`src/rtl/fetch_if.sv`:
```
// Fetch-stage bundle: control inputs, instruction-memory handshake, IF->ID outputs
// and interrupt signals. master = fetch_ctrl side, slave = environment side.
interface fetch_if;
    logic        stall;
    logic [1:0]  pc_source;
    logic [31:0] condit_bran_pc;
    logic [31:0] j_reg_pc;
    logic [31:0] j_pc;
    logic        imem_req;
    logic [31:0] imem_addr;
    logic        imem_ack;
    logic [31:0] imem_rdata;
    logic [31:0] if_inst;
    logic [31:0] if_pc;
    logic        if_valid;
    logic        int_req;
    logic        eret;
    logic        int_ack;
    logic [31:0] epc;

    modport master (
        input  stall, pc_source, condit_bran_pc, j_reg_pc, j_pc,
               imem_ack, imem_rdata, int_req, eret,
        output imem_req, imem_addr, if_inst, if_pc, if_valid, int_ack, epc
    );

    modport slave (
        output stall, pc_source, condit_bran_pc, j_reg_pc, j_pc,
               imem_ack, imem_rdata, int_req, eret,
        input  imem_req, imem_addr, if_inst, if_pc, if_valid, int_ack, epc
    );
endinterface

```
`src/rtl/fetch_ctrl.sv`:
```
// Fetch controller: owns the PC, runs the imem req/ack handshake and feeds ID through
// a one-entry skid buffer. Interrupt support is enabled by defining FETCH_INT_EN.
module fetch_ctrl #(
    parameter logic [31:0] RESET_PC   = 32'h0000_0000,
    parameter logic [31:0] INT_VECTOR = 32'h0000_0008
) (
    input  logic     clk,
    input  logic     rst,
    fetch_if.master  bus
);

    localparam int unsigned XLEN = 32;

`ifdef FETCH_INT_EN
    localparam bit INT_EN = 1'b1;
`else
    localparam bit INT_EN = 1'b0;
`endif

    typedef enum logic [1:0] {
        S_BOOT  = 2'd0,
        S_FETCH = 2'd1,
        S_HOLD  = 2'd2
    } state_t;

    state_t          r_state, w_state_nxt;
    logic [XLEN-1:0] r_pc, w_pc_nxt;
    logic            r_req;
    logic [XLEN-1:0] r_if_inst, w_if_inst_nxt;
    logic [XLEN-1:0] r_if_pc, w_if_pc_nxt;
    logic            r_if_valid, w_if_valid_nxt;
    logic [XLEN-1:0] r_skid_inst, w_skid_nxt;
    logic            r_kill, w_kill_nxt;
    logic [XLEN-1:0] r_pend_pc, w_pend_nxt;
    logic            r_int_ack, w_int_ack_nxt;
    logic [XLEN-1:0] r_epc, w_epc_nxt;
    logic            r_mask, w_mask_nxt;

    logic            w_active;
    logic            w_redir;
    logic            w_eret_take;
    logic            w_int_take;
    logic            w_take;
    logic [XLEN-1:0] w_sel_tgt;
    logic [XLEN-1:0] w_tgt;

    // Redirect arbitration: branch/jump beats eret; eret beats interrupt
    assign w_active    = (r_state != S_BOOT);
    assign w_redir     = w_active && (bus.pc_source != 2'b00) && !bus.stall;
    assign w_eret_take = INT_EN && w_active && bus.eret && !bus.stall && !w_redir;
    assign w_int_take  = INT_EN && bus.int_req && !r_mask && !bus.stall;
    assign w_take      = w_redir || w_eret_take;
    assign w_tgt       = w_redir ? w_sel_tgt : r_epc;

    always_comb begin
        w_sel_tgt = bus.j_pc;
        unique case (bus.pc_source)
            2'b01:   w_sel_tgt = bus.condit_bran_pc;
            2'b10:   w_sel_tgt = bus.j_reg_pc;
            default: w_sel_tgt = bus.j_pc;
        endcase
    end

    always_comb begin
        w_state_nxt    = r_state;
        w_pc_nxt       = r_pc;
        w_if_inst_nxt  = r_if_inst;
        w_if_pc_nxt    = r_if_pc;
        w_if_valid_nxt = r_if_valid;
        w_skid_nxt     = r_skid_inst;
        w_kill_nxt     = r_kill;
        w_pend_nxt     = r_pend_pc;
        w_int_ack_nxt  = 1'b0;
        w_epc_nxt      = r_epc;
        w_mask_nxt     = r_mask;

        if (w_eret_take) w_mask_nxt = 1'b0;

        unique case (r_state)
            S_BOOT: w_state_nxt = S_FETCH;
            S_FETCH: begin
                if (w_take) begin
                    w_if_valid_nxt = 1'b0;
                    if (bus.imem_ack) begin
                        w_pc_nxt   = w_tgt;
                        w_kill_nxt = 1'b0;
                    end else begin
                        w_pend_nxt = w_tgt;
                        w_kill_nxt = 1'b1;
                    end
                end else if (bus.imem_ack && r_kill) begin
                    // Word belongs to the abandoned path
                    w_pc_nxt   = r_pend_pc;
                    w_kill_nxt = 1'b0;
                end else if (bus.imem_ack && w_int_take) begin
                    w_if_valid_nxt = 1'b0;
                    w_epc_nxt      = r_pc;
                    w_pc_nxt       = INT_VECTOR;
                    w_int_ack_nxt  = 1'b1;
                    w_mask_nxt     = 1'b1;
                end else if (bus.imem_ack && !bus.stall) begin
                    w_if_inst_nxt  = bus.imem_rdata;
                    w_if_pc_nxt    = r_pc;
                    w_if_valid_nxt = 1'b1;
                    w_pc_nxt       = r_pc + XLEN'(4);
                end else if (bus.imem_ack) begin
                    w_skid_nxt  = bus.imem_rdata;
                    w_state_nxt = S_HOLD;
                end else if (!bus.stall) begin
                    // ID consumed the last word and nothing new arrived
                    w_if_valid_nxt = 1'b0;
                end
            end
            S_HOLD: begin
                if (w_take) begin
                    w_pc_nxt       = w_tgt;
                    w_if_valid_nxt = 1'b0;
                    w_kill_nxt     = 1'b0;
                    w_state_nxt    = S_FETCH;
                end else if (!bus.stall) begin
                    w_if_inst_nxt  = r_skid_inst;
                    w_if_pc_nxt    = r_pc;
                    w_if_valid_nxt = 1'b1;
                    w_pc_nxt       = r_pc + XLEN'(4);
                    w_state_nxt    = S_FETCH;
                end
            end
            default: w_state_nxt = S_BOOT;
        endcase
    end

    always_ff @(posedge clk or posedge rst) begin
        if (rst) begin
            r_state     <= S_BOOT;
            r_pc        <= RESET_PC;
            r_req       <= 1'b0;
            r_if_inst   <= '0;
            r_if_pc     <= '0;
            r_if_valid  <= 1'b0;
            r_skid_inst <= '0;
            r_kill      <= 1'b0;
            r_pend_pc   <= '0;
            r_int_ack   <= 1'b0;
            r_epc       <= '0;
            r_mask      <= 1'b0;
        end else begin
            r_state     <= w_state_nxt;
            r_pc        <= w_pc_nxt;
            r_req       <= (w_state_nxt == S_FETCH);
            r_if_inst   <= w_if_inst_nxt;
            r_if_pc     <= w_if_pc_nxt;
            r_if_valid  <= w_if_valid_nxt;
            r_skid_inst <= w_skid_nxt;
            r_kill      <= w_kill_nxt;
            r_pend_pc   <= w_pend_nxt;
            r_int_ack   <= w_int_ack_nxt;
            r_epc       <= w_epc_nxt;
            r_mask      <= w_mask_nxt;
        end
    end

    assign bus.imem_req  = r_req;
    assign bus.imem_addr = r_pc;
    assign bus.if_inst   = r_if_inst;
    assign bus.if_pc     = r_if_pc;
    assign bus.if_valid  = r_if_valid;
    assign bus.int_ack   = r_int_ack;
    assign bus.epc       = r_epc;

endmodule

```
`src/flat_wrapper.sv`:
```
// flat-port wrapper written by rule: the top's interface ports become plain ports
module fetch_ctrl_flat 
#(
    parameter logic [31:0] RESET_PC   = 32'h0000_0000,
    parameter logic [31:0] INT_VECTOR = 32'h0000_0008
)
  (clk, rst, bus_stall, bus_pc_source, bus_condit_bran_pc, bus_j_reg_pc, bus_j_pc, bus_imem_ack, bus_imem_rdata, bus_int_req, bus_eret, bus_imem_req, bus_imem_addr, bus_if_inst, bus_if_pc, bus_if_valid, bus_int_ack, bus_epc);
  fetch_if bus_i ();
  input  logic clk;
  input  logic rst;
  input wire logic [$bits(bus_i.stall)-1:0] bus_stall;
  input wire logic [$bits(bus_i.pc_source)-1:0] bus_pc_source;
  input wire logic [$bits(bus_i.condit_bran_pc)-1:0] bus_condit_bran_pc;
  input wire logic [$bits(bus_i.j_reg_pc)-1:0] bus_j_reg_pc;
  input wire logic [$bits(bus_i.j_pc)-1:0] bus_j_pc;
  input wire logic [$bits(bus_i.imem_ack)-1:0] bus_imem_ack;
  input wire logic [$bits(bus_i.imem_rdata)-1:0] bus_imem_rdata;
  input wire logic [$bits(bus_i.int_req)-1:0] bus_int_req;
  input wire logic [$bits(bus_i.eret)-1:0] bus_eret;
  output wire logic [$bits(bus_i.imem_req)-1:0] bus_imem_req;
  output wire logic [$bits(bus_i.imem_addr)-1:0] bus_imem_addr;
  output wire logic [$bits(bus_i.if_inst)-1:0] bus_if_inst;
  output wire logic [$bits(bus_i.if_pc)-1:0] bus_if_pc;
  output wire logic [$bits(bus_i.if_valid)-1:0] bus_if_valid;
  output wire logic [$bits(bus_i.int_ack)-1:0] bus_int_ack;
  output wire logic [$bits(bus_i.epc)-1:0] bus_epc;
  assign bus_i.stall = bus_stall;
  assign bus_i.pc_source = bus_pc_source;
  assign bus_i.condit_bran_pc = bus_condit_bran_pc;
  assign bus_i.j_reg_pc = bus_j_reg_pc;
  assign bus_i.j_pc = bus_j_pc;
  assign bus_i.imem_ack = bus_imem_ack;
  assign bus_i.imem_rdata = bus_imem_rdata;
  assign bus_i.int_req = bus_int_req;
  assign bus_i.eret = bus_eret;
  assign bus_imem_req = bus_i.imem_req;
  assign bus_imem_addr = bus_i.imem_addr;
  assign bus_if_inst = bus_i.if_inst;
  assign bus_if_pc = bus_i.if_pc;
  assign bus_if_valid = bus_i.if_valid;
  assign bus_int_ack = bus_i.int_ack;
  assign bus_epc = bus_i.epc;
  fetch_ctrl #(.RESET_PC(RESET_PC), .INT_VECTOR(INT_VECTOR)) u_core (.clk(clk), .rst(rst), .bus(bus_i));
endmodule
```
`config.mk`:
```
export PLATFORM = asap7
export DESIGN_NAME = fetch_ctrl_flat
export DESIGN_NICKNAME = d
export VERILOG_FILES = /design/src/rtl/fetch_if.sv /design/src/rtl/fetch_ctrl.sv /design/src/flat_wrapper.sv
export SDC_FILE = /design/constraint.sdc
export NUM_CORES = 1
export LEC_CHECK = 0
export BUFFER_PORTS_ARGS = -buffer_cell BUFx3_ASAP7_75t_R
export CAP_MARGIN = 10
export CELL_PAD_IN_SITES_DETAIL_PLACEMENT = 0
export CELL_PAD_IN_SITES_GLOBAL_PLACEMENT = 1
export CORE_ASPECT_RATIO = 1.2
export CORE_MARGIN = 1.2
export CORE_UTILIZATION = 43
export CORNER = BC
export DETAILED_ROUTE_END_ITERATION = 16
export HOLD_SLACK_MARGIN = 10.0
export PLACE_DENSITY = 0.85
export SLEW_MARGIN = 40
export SYNTH_ARGS = -nofsm -noshare
export SYNTH_HDL_FRONTEND = slang
export SYNTH_SLANG_ARGS = --single-unit
export TNS_END_PERCENT = 50
```
`constraint.sdc`:
```
# times in ps, capacitances in fF
create_clock -name clk -period 490 [get_ports clk]
set_input_delay 73.5 -clock clk [delete_from_list [all_inputs] [get_ports clk]]
set_output_delay 73.5 -clock clk [all_outputs]
set_load 0.5 [all_outputs]
```
==> impl_metrics.py, run 1 <==
metrics = {
    "worst_setup_path": {
        "worstSetupEndpointType": "flop",
        "r2r-end": "u_core.bus.if_inst[3]",
        "worst_ep_required_time_ps": 538,
        "path_class": "reg -> reg",
        "reg2reg_slack_ps": 142,
        "worst_r2r_startpoint": "u_core.r_state[1]",
        "worstSetupStartpointType": "flop",
        "critical_path_arrival_ps": 396,
        "r2r_cells": 6,
        "cp_max_fo": 60,
    },
    "power_and_ir_drop": {
        "cell_int_power_mw": 1.78,
        "p_leak_nw": 94.4,
        "pwr-share-comb_pct": 44.3,
        "power_switching_mw": 0.918,
        "worst_ir_drop_vdd_mv": 3.69,
        "power.clock.fraction_pct": 16.9,
        "pwr-share-seq_pct": 38.8,
        "switching_share_pct": 34.1,
        "power-per-cell-area_nw_per_um2": 15000,
        "design_power_total_mw": 2.70,
    },
    "timing": {
        "drv_slew": 0,
        "setup_slack_ps": 142,
        "finalHoldViolations": 0,
        "timing_worst_slew_pin_value_ps": 175,
        "fmax_mhz": 2870,
        "setup-tns-final_ps": 0,
        "setup_viol_count_final": 0,
        "finClkSkew_ps": 4.46,
        "timing.final.crit_share_pct": 71.0,
        "grt_setup_unrepaired": "no",
        "max_slew_margin_pct": 45.4,
        "finalWorstPathRequiredPeriod_ps": 348,
        "holdWs_ps": 20.2,
    },
    "clock_network": {
        "path_clk_slew_ps": 13,
        "tritoncts_num_sinks": 164,
        "htree_num_levels": 4,
        "cts_repair_resize_count": 0,
        "post-cts-setup-buffers": 0,
        "cts.hold.buffers_added": 0,
        "cts_tree": "done",
        "max-clock-path-buffers": 2,
        "insertion_delay_ps": 65,
        "cts_root_buffer": "BUFx4_ASAP7_75t_R",
        "number_of_buffers_added_by_the_clock_tree_synthesis_step": 17,
    },
    "floorplan": {
        "die_y_microns": 22.7,
        "floorplan.die_area_sq_um": 437,
        "fp.dieW_microns": 19.3,
        "initial_utilization_pct": 43.8,
        "coreArea_sq_um": 336,
        "std_cell_rows": 74,
        "boundaryPins": 267,
    },
    "placement": {
        "globalplace.congestion": 0.564,
        "preCtsSetupSlack_ps": 101,
        "portBuffers": 231,
        "placed_cells_incl_taps": 1612,
        "detailed_place_hpwl_microns": 2490,
    },
    "route": {
        "wl_per_cell_microns": 2.06,
        "dr_wl_m3_microns": 1550,
        "routed-wl-m4_microns": 446,
        "drt_pass1_iterations": 4,
        "initialDrtViolationCount": 242,
        "total_number_of_vias": 11200,
        "postRouteAntennaNets": 0,
        "wl_m2_microns": 1300,
        "drcViolationCount": 0,
        "detail_route.wirelength_microns": 3400,
        "mean_number_of_vias_per_cell": 6.78,
    },
    "synthesis": {
        "postSynthAreaPerCell_sq_um": 0.129,
        "synth-warning-count": 1,
        "synthesis.instances": 1138,
        "synth_largest_type_area_fraction_pct": 42.3,
        "netlist-cell-type-count": 34,
        "synth_top_area_cells": "DFFASRHQNx1_ASAP7_75t_R 42%, NAND2x1_ASAP7_75t_R 8.9%, OA211x2_ASAP7_75t_R 8.0%, OA21x2_ASAP7_75t_R 7.1%, INVx1_ASAP7_75t_R 5.6%",
        "ys_seq_area_share_pct": 42.3,
        "synth.largest_area_cell": "DFFASRHQNx1_ASAP7_75t_R",
        "synthesis_stage_register_bit_count": 164,
        "post_synth_design_cell_area_sq_um": 147,
    },
    "global_route": {
        "grtUsageTotal_pct": 9.42,
        "globalRoute.totalOverflow": 0,
        "grt_pass1_vias": 10100,
        "pin_count_of_the_biggest_net_entering_global_routing": 81,
        "grt_pass1_wl_microns": 5280,
    },
    "finish": {
        "syn2layout_area_growth_pct": 22.3,
        "final_nets": 1622,
        "antennaDiodeCount": 0,
        "final_cell_count_no_fill": 1647,
        "post_route_cells_drive_above_1_share_pct": 34.4,
    },
    "flow_run": {
        "timing.max_cap.violations": 0,
    },
    "worst_hold_path": {
        "worstHoldPathType": "in -> async",
    },
    "run_status": {
        "run_status": "finished, final reports clean",
    },
}
## kinds of logic after synthesis
group	count (synthesis)	share of synthesized area, %
other	2	0.0595
and+or+nand+nor	289	17.6
AOI/OAI and AO/OA	374	28.1
xor gates and xnor gates	7	0.763
buffers and inverters	302	11.3
DFF	164	42.3
## how the worst max path moves through the flow
| stage | startpoint | endpoint | slack, ps | cells past startpoint |
|---|---|---|---|---|
| 2_1_floorplan | rst | u_core.bus.if_inst[0] | 108 | 1 |
| 3_3_place_gp | bus_pc_source[1] | u_core.bus.if_inst[19] | 103 | 7 |
| 3_5_place_dp | bus_pc_source[1] | u_core.bus.if_inst[19] | 101 | 7 |
| 4_1_cts | u_core.r_state[1] | u_core.bus.if_inst[19] | 145 | 6 |
| 5_1_grt | u_core.r_state[1] | u_core.bus.if_inst[3] | 127 | 6 |
| 6_report | u_core.r_state[1] | u_core.bus.if_inst[3] | 142 | 6 |
## Yosys cell counts
master,count
OR3x1_ASAP7_75t_R,70
OA211x2_ASAP7_75t_R,101
AND3x1_ASAP7_75t_R,5
AOI22x1_ASAP7_75t_R,6
OR5x1_ASAP7_75t_R,4
OA22x2_ASAP7_75t_R,2
OAI21x1_ASAP7_75t_R,17
AO21x1_ASAP7_75t_R,71
BUFx6f_ASAP7_75t_R,1
NOR2x1_ASAP7_75t_R,28
OA21x2_ASAP7_75t_R,103
AO221x1_ASAP7_75t_R,6
OR2x2_ASAP7_75t_R,7
NOR3x1_ASAP7_75t_R,4
OR3x2_ASAP7_75t_R,1
OAI22x1_ASAP7_75t_R,4
OR4x1_ASAP7_75t_R,7
AO22x1_ASAP7_75t_R,3
XNOR2x2_ASAP7_75t_R,7
AND2x2_ASAP7_75t_R,11
BUFx3_ASAP7_75t_R,1
AO211x2_ASAP7_75t_R,1
AOI221x1_ASAP7_75t_R,3
AO32x1_ASAP7_75t_R,2
NAND2x1_ASAP7_75t_R,149
DFFASRHQNx1_ASAP7_75t_R,164
TIEHIx1_ASAP7_75t_R,1
INVx1_ASAP7_75t_R,189
AOI211x1_ASAP7_75t_R,5
TIELOx1_ASAP7_75t_R,1
AND5x1_ASAP7_75t_R,1
AND4x1_ASAP7_75t_R,2
AOI21x1_ASAP7_75t_R,50
BUFx2_ASAP7_75t_R,111
## stage by stage
stage	utilization, %	area, sq um
after floorplan	-	156
after global placement	51.5	173
after detailed placement	51.8	174
after CTS	53.4	179
after global routing	53.6	180
final	53.6	180
## worst max-delay path, cell delays in order (launching register included)
cell and delay [ps]:
DFFASRHQNx1_ASAP7_75t_R 55, INVx1_ASAP7_75t_R 28, AO211x2_ASAP7_75t_R 44, AND2x2_ASAP7_75t_R 45, AND2x2_ASAP7_75t_R 67, OA211x2_ASAP7_75t_R 61
AOI21x1_ASAP7_75t_R 11
## layout make-up
| class | count | area [sq um] |
|---|---|---|
| clock buffers | 22 | 4.26 |
| clock inverters | 10 | 1.05 |
| fillers | 1884 | 156 |
| inverters | 189 | 8.30 |
| multi-input cells | 670 | 68.4 |
| flip-flops and latches | 164 | 62.2 |
| well taps | 148 | 4.32 |
| tie cells | 197 | 8.62 |
| repair buffers | 247 | 22.9 |
## state kept, by name (all words and copies together), names as in the netlist
name	count
u_core.bus.if_inst	32
u_core.bus.if_pc	32
u_core.bus.if_valid	1
u_core.bus.imem_addr	32
u_core.bus.imem_req	1
u_core.r_kill	1
u_core.r_pend_pc	32
u_core.r_skid_inst	32
u_core.r_state	1
## layer usage
metal	vias up	track usage, %	part of all wire (%)
M1	4251	-	-
M2	6098	22.3	38
M3	714	17.5	46
M4	106	4.40	13
M5	0	2.42	2.9
M6	0	0	0
M7	-	0	0
## power by group through the flow
stage	Sequential [mW]	Combinational, mW	Clock (mW)
2_1_floorplan	1.04	0.867	0
3_3_place_gp	1.06	1.18	0
3_5_place_dp	1.06	1.19	0
4_1_cts	1.05	1.20	0.462
5_1_grt	1.06	1.25	0.478
6_report	1.05	1.19	0.455
## placed cells by master, fill, tap and decap left out, drive strengths merged
cell,count
NOR2,28
INV,198
AOI21,50
AO22,3
NAND2,149
BUF,269
OA22,2
NOR3,4
AO21,71
AO221,6
AND5,1
OA21,103
AND4,2
TIELO,33
OA211,101
OR4,7
DFFASRHQN,164
OAI21,17
AOI211,5
AO211,1
TIEHI,164
AO32,2
AOI221,3
AOI22,6
OR3,71
OR5,4
OAI22,4
CKINVDC,1
AND2,11
XNOR2,7
AND3,5
OR2,7
No activity file was read; power rests on OpenSTA's default activity.
==> run 2, diff against run 1 <==
Settings changed: CORE_UTILIZATION 43 to 39, PLACE_DENSITY 0.85 to 0.82.
Clock period 490 ps to 290 ps, I/O delays scaled along.
==> run 2 against run 1 <==
Against the previous run:
- design area is 3.5% higher
- sequential share of layout area down 1.2 points
- critical endpoint is now u_core.bus.if_inst[5]
- largest cell class unchanged
- critical path depth is 1 higher
- clock power grew 70%
- largest power group unchanged
- combinational power up 76%
- die area up 9.1%
==> impl_metrics.py, run 2 (same netlist as run 1, synthesis figures left out) <==
metrics = {
    "floorplan": {
        "std_cell_rows": 78,
        "boundaryPins": 267,
        "floorplan.die_area_sq_um": 477,
        "die_y_microns": 23.7,
        "initial_utilization_pct": 39.6,
        "fp.dieW_microns": 20.1,
        "coreArea_sq_um": 372,
    },
    "global_route": {
        "globalRoute.totalOverflow": 0,
        "pin_count_of_the_biggest_net_entering_global_routing": 129,
        "grt_pass1_wl_microns": 5630,
        "grt_pass1_vias": 10500,
        "grtUsageTotal_pct": 9.11,
    },
    "timing": {
        "finalHoldViolations": 0,
        "setup-tns-final_ps": 0,
        "setup_slack_ps": 10.1,
        "timing_worst_slew_pin_value_ps": 181,
        "finalWorstPathRequiredPeriod_ps": 280,
        "finClkSkew_ps": 4.83,
        "holdWs_ps": 9.05,
        "timing.final.crit_share_pct": 96.5,
        "setup_viol_count_final": 0,
        "max_slew_margin_pct": 43.4,
        "grt_setup_unrepaired": "no",
        "fmax_mhz": 3570,
        "drv_slew": 0,
    },
    "run_status": {
        "run_status": "finished, final reports clean",
    },
    "route": {
        "mean_number_of_vias_per_cell": 6.67,
        "dr_wl_m3_microns": 1680,
        "initialDrtViolationCount": 303,
        "total_number_of_vias": 11600,
        "routed-wl-m4_microns": 402,
        "wl_m2_microns": 1420,
        "postRouteAntennaNets": 0,
        "drcViolationCount": 0,
        "wl_per_cell_microns": 2.06,
        "drt_pass1_iterations": 4,
        "detail_route.wirelength_microns": 3600,
    },
    "finish": {
        "multiInputGateArea_sq_um": 68.4,
        "fillCellCount": 1959,
        "most_used_cells_in_the_layout_excluding_fill_and_tap_cells": "264 x BUFx3_ASAP7_75t_R, 188 x INVx1_ASAP7_75t_R, 164 x DFFASRHQNx1_ASAP7_75t_R, 164 x TIEHIx1_ASAP7_75t_R, 148 x NAND2x1_ASAP7_75t_R",
        "final_nets": 1712,
        "antennaDiodeCount": 0,
        "syn2layout_area_growth_pct": 26.6,
        "seq_area_sq_um": 62.2,
        "post_route_cells_drive_above_1_share_pct": 38.1,
        "most_common_cell_after_layout_fill_and_taps_aside": "BUFx3_ASAP7_75t_R",
    },
    "worst_setup_path": {
        "critical_path_arrival_ps": 328,
        "path_class": "reg -> reg",
        "r2r_cells": 7,
        "worstSetupStartpointType": "flop",
        "worst_ep_required_time_ps": 338,
        "cp-endpoint": "u_core.bus.if_inst[5]",
        "worstSetupEndpointType": "flop",
        "cp_max_fo": 43,
        "reg2reg_slack_ps": 10,
        "worst_r2r_startpoint": "u_core.bus.imem_req",
        "r2r-end": "u_core.bus.if_inst[5]",
        "timing.critical_path.from": "u_core.bus.imem_req",
    },
    "clock_network": {
        "tritoncts_num_sinks": 164,
        "insertion_delay_ps": 65,
        "post-cts-setup-buffers": 0,
        "htree_num_levels": 4,
        "path_clk_slew_ps": 15,
        "cts_repair_resize_count": 0,
        "cts_tree": "done",
        "max-clock-path-buffers": 2,
        "cts_root_buffer": "BUFx4_ASAP7_75t_R",
        "number_of_buffers_added_by_the_clock_tree_synthesis_step": 17,
    },
    "power_and_ir_drop": {
        "power-per-cell-area_nw_per_um2": 24800,
        "worst_ir_drop_vdd_mv": 6.08,
        "p_leak_nw": 97.6,
    },
    "flow_run": {
        "timing.max_cap.violations": 0,
    },
    "placement": {
        "preCtsSetupSlack_ps": 26.5,
        "detailed_place_hpwl_microns": 2670,
        "globalplace.congestion": 0.567,
        "portBuffers": 231,
    },
    "worst_hold_path": {
        "worstHoldPathType": "in -> async",
    },
}
==> run 2: cell count changes in the layout (fill, tap and decap cells not counted), moves of 2 or more <==
cell	change
BUFx16f_ASAP7_75t_R	-4
BUFx3_ASAP7_75t_R	+27
INVx4_ASAP7_75t_R	+3
BUFx2_ASAP7_75t_R	+67
INVx5_ASAP7_75t_R	+2
INVx3_ASAP7_75t_R	-5
==> run 2: worst min-delay path by stage <==
stage / end / slack [ps] / cells after the start
6_report: u_core.r_skid_inst[25] / 9 / 3
5_1_grt: u_core.r_skid_inst[25] / 12 / 3
4_1_cts: u_core.r_pend_pc[21] / 11 / 5
3_5_place_dp: u_core.bus.imem_addr[31] / 38 / 1
3_3_place_gp: u_core.bus.imem_addr[1] / 39 / 1
2_1_floorplan: u_core.bus.imem_addr[1] / 37 / 1
==> run 2: report_power, final <==
group	internal, mW	switching, mW
logic	1.15	0.947
clock network	0.430	0.344
registers	1.46	0.293
==> run 2: timing repair <==
| item | in CTS | in global routing |
|---|---|---|
| endpoints found under the setup margin | 0 | 0 |
| hold buffers | 67 | 0 |
| endpoints found under the hold margin | 73 | 0 |
==> run 2: layout make-up <==
type	count	share of cell area, %
Sequential cell	164	33.4
Multi-Input combinational cell	670	36.7
Inverter	189	4.45
Tie cell	197	4.63
Timing Repair Buffer	337	15.6
Clock buffer	23	2.32
Tap cell	156	2.44
Clock inverter	9	0.431
==> run 2: metal layers <==
| layer | track usage, % | part of all wire [%] | vias to the layer above |
|---|---|---|---|
| M6 | 0 | 0 | 0 |
| M3 | 17.5 | 47 | 718 |
| M2 | 21.4 | 40 | 6386 |
| M7 | 0 | 0 | - |
| M1 | - | - | 4431 |
| M4 | 3.66 | 11 | 107 |
| M5 | 2.23 | 2.7 | 0 |
==> run 2: worst max-delay path, stage by stage, from the launching register on <==
cell                     delay [ps]
DFFASRHQNx1_ASAP7_75t_R          61
INVx1_ASAP7_75t_R                24
AND4x1_ASAP7_75t_R               30
AO21x1_ASAP7_75t_R               16
BUFx3_ASAP7_75t_R                45
NAND2x1_ASAP7_75t_R              17
BUFx6f_ASAP7_75t_R               25
AOI21x1_ASAP7_75t_R              16
==> run 2: per-stage QoR <==
step	instances	utilization [%]	area (sq um)	power, mW
after floorplan	1333	-	156	3.21
after global placement	1646	47.4	176	3.83
after detailed placement	1646	47.4	176	3.85
after CTS	1745	50.1	186	4.64
after global routing	1745	50.1	186	4.79
final	1745	50.1	186	4.62
==> run 3, diff against run 2 <==
Settings changed: PLACE_DENSITY 0.82 to not set, PLACE_DENSITY_LB_ADDON set to 0.1.
==> run 3 against run 2 <==
Against the previous run:
- utilization grew 0.31 points
- combinational power barely moved
- die area is the same
- via count fell by 1.5%
- critical path depth unchanged
- highest routed layer unchanged
==> impl_metrics.py, run 3 (same netlist as run 1, synthesis figures left out) <==
metrics = {
    "route": {
        "wl_m2_microns": 1500,
        "dr_wl_m3_microns": 1660,
        "drt_pass1_iterations": 4,
        "detail_route.wirelength_microns": 3620,
        "mean_number_of_vias_per_cell": 6.53,
        "wl_per_cell_microns": 2.06,
        "initialDrtViolationCount": 222,
        "postRouteAntennaNets": 0,
        "drcViolationCount": 0,
        "total_number_of_vias": 11500,
        "routed-wl-m4_microns": 356,
    },
    "clock_network": {
        "cts_tree": "done",
        "number_of_buffers_added_by_the_clock_tree_synthesis_step": 17,
        "htree_num_levels": 4,
        "post-cts-setup-buffers": 0,
        "cts_root_buffer": "BUFx4_ASAP7_75t_R",
        "cts.hold.buffers_added": 69,
        "insertion_delay_ps": 64,
        "max-clock-path-buffers": 2,
        "path_clk_slew_ps": 12,
        "cts_repair_resize_count": 0,
        "tritoncts_num_sinks": 164,
    },
    "worst_setup_path": {
        "path_class": "reg -> reg",
        "worstSetupEndpointType": "flop",
        "worst_ep_required_time_ps": 338,
        "cp_max_fo": 23,
        "critical_path_arrival_ps": 309,
        "worstSetupStartpointType": "flop",
    },
    "power_and_ir_drop": {
        "power-per-cell-area_nw_per_um2": 24800,
        "worst_ir_drop_vdd_mv": 5.82,
        "p_leak_nw": 98.8,
    },
    "timing": {
        "finalHoldViolations": 0,
        "max_slew_margin_pct": 56.8,
        "drv_slew": 0,
        "timing.final.crit_share_pct": 90.2,
        "setup-tns-final_ps": 0,
        "fmax_mhz": 3820,
        "setup_viol_count_final": 0,
        "grt_setup_unrepaired": "no",
        "timing_worst_slew_pin_value_ps": 138,
        "finClkSkew_ps": 4.34,
        "finalWorstPathRequiredPeriod_ps": 262,
    },
    "finish": {
        "multiInputGateArea_sq_um": 68.4,
        "post_route_cells_drive_above_1_share_pct": 38.5,
        "antennaDiodeCount": 0,
        "most_common_cell_after_layout_fill_and_taps_aside": "BUFx3_ASAP7_75t_R",
        "seq_area_sq_um": 62.2,
        "final_nets": 1723,
        "most_used_cells_in_the_layout_excluding_fill_and_tap_cells": "269 x BUFx3_ASAP7_75t_R, 188 x INVx1_ASAP7_75t_R, 164 x DFFASRHQNx1_ASAP7_75t_R, 164 x TIEHIx1_ASAP7_75t_R, 148 x NAND2x1_ASAP7_75t_R",
        "stdcell_area_sq_um": 187,
        "fillCellCount": 2086,
        "syn2layout_area_growth_pct": 27.4,
    },
    "placement": {
        "detailed_place_hpwl_microns": 2720,
        "portBuffers": 231,
        "globalplace.congestion": 0.551,
        "place_area_sq_um": 177,
    },
    "worst_hold_path": {
        "worstHoldPathType": "in -> reg",
    },
    "floorplan": {
        "std_cell_rows": 78,
        "floorplan.die_area_sq_um": 477,
        "boundaryPins": 267,
        "initial_utilization_pct": 39.6,
        "fp.dieW_microns": 20.1,
        "coreArea_sq_um": 372,
        "die_y_microns": 23.7,
    },
    "global_route": {
        "grt_pass1_wl_microns": 5620,
        "globalRoute.totalOverflow": 0,
        "pin_count_of_the_biggest_net_entering_global_routing": 73,
        "grt_pass1_vias": 10400,
        "grtUsageTotal_pct": 9.15,
    },
    "run_status": {
        "run_status": "finished, final reports clean",
    },
    "flow_run": {
        "timing.max_cap.violations": 0,
    },
}
[run 3: changes by cell type in the layout (fill, tap and decap cells not counted), sizes merged]
cell	delta
BUF	+15
INV	-4
[run 3: path summary, 6_finish.rpt]
path / slack [ps] / start / end / depth (start not counted)
max reg2reg: 28 / u_core.r_state[1] / u_core.bus.if_inst[6] / 7
max: 28 / u_core.r_state[1] / u_core.bus.if_inst[6] / 7
max in group asynchronous: 178 / rst / u_core.bus.imem_addr[22] / 5
min in group asynchronous: 18 / rst / u_core.r_skid_inst[1] / 4
min: 16 / bus_condit_bran_pc[18] / u_core.r_pend_pc[18] / 5
min reg2reg: 39 / u_core.bus.imem_addr[1] / u_core.bus.imem_addr[1] / 1
[run 3: power by group]
part / internal [mW] / leakage [nW] / switching (mW)
clock network: 0.483 / 4.97 / 0.324
registers: 1.46 / 20.0 / 0.290
logic: 1.16 / 73.8 / 0.939
total: 3.10 / 98.8 / 1.55
[run 3: worst max-delay path, stage by stage, from the launching register on]
cell and delay (ps):
DFFASRHQNx1_ASAP7_75t_R 55, INVx1_ASAP7_75t_R 31, AO211x2_ASAP7_75t_R 31, AND2x2_ASAP7_75t_R 16, BUFx3_ASAP7_75t_R 25, NAND2x1_ASAP7_75t_R 28
BUFx6f_ASAP7_75t_R 28, AOI21x1_ASAP7_75t_R 15
[run 3: layer usage]
metal	GRT usage (%)	vias up	share of wire [%]
M1	-	4453	-
M2	21.8	6286	41
M3	17.3	616	46
M4	3.54	114	9.8
M5	2.34	0	2.8
M6	0	0	0
M7	0	-	0
[run 3: cell type report]
type,count,area share (%)
multi-input cells,670,36.5
repair buffers,348,16.0
flip-flops and latches,164,33.2
clock buffers,27,2.67
inverters,189,4.43
clock inverters,5,0.218
well taps,156,2.43
tie cells,197,4.60
[run 3: per-stage QoR]
step	util, %	worst slack (ps)	hold slack [ps]	total power [mW]	instances
2_1_floorplan	-	42.9	37.2	3.21	1333
5_1_grt	50.4	24.3	13.6	4.83	1756
6_report	50.4	28.5	16.1	4.65	1756
3_5_place_dp	47.6	34.9	39.0	3.86	1655
3_3_place_gp	47.6	35.9	38.5	3.84	1655
4_1_cts	50.4	30.9	12.9	4.69	1756
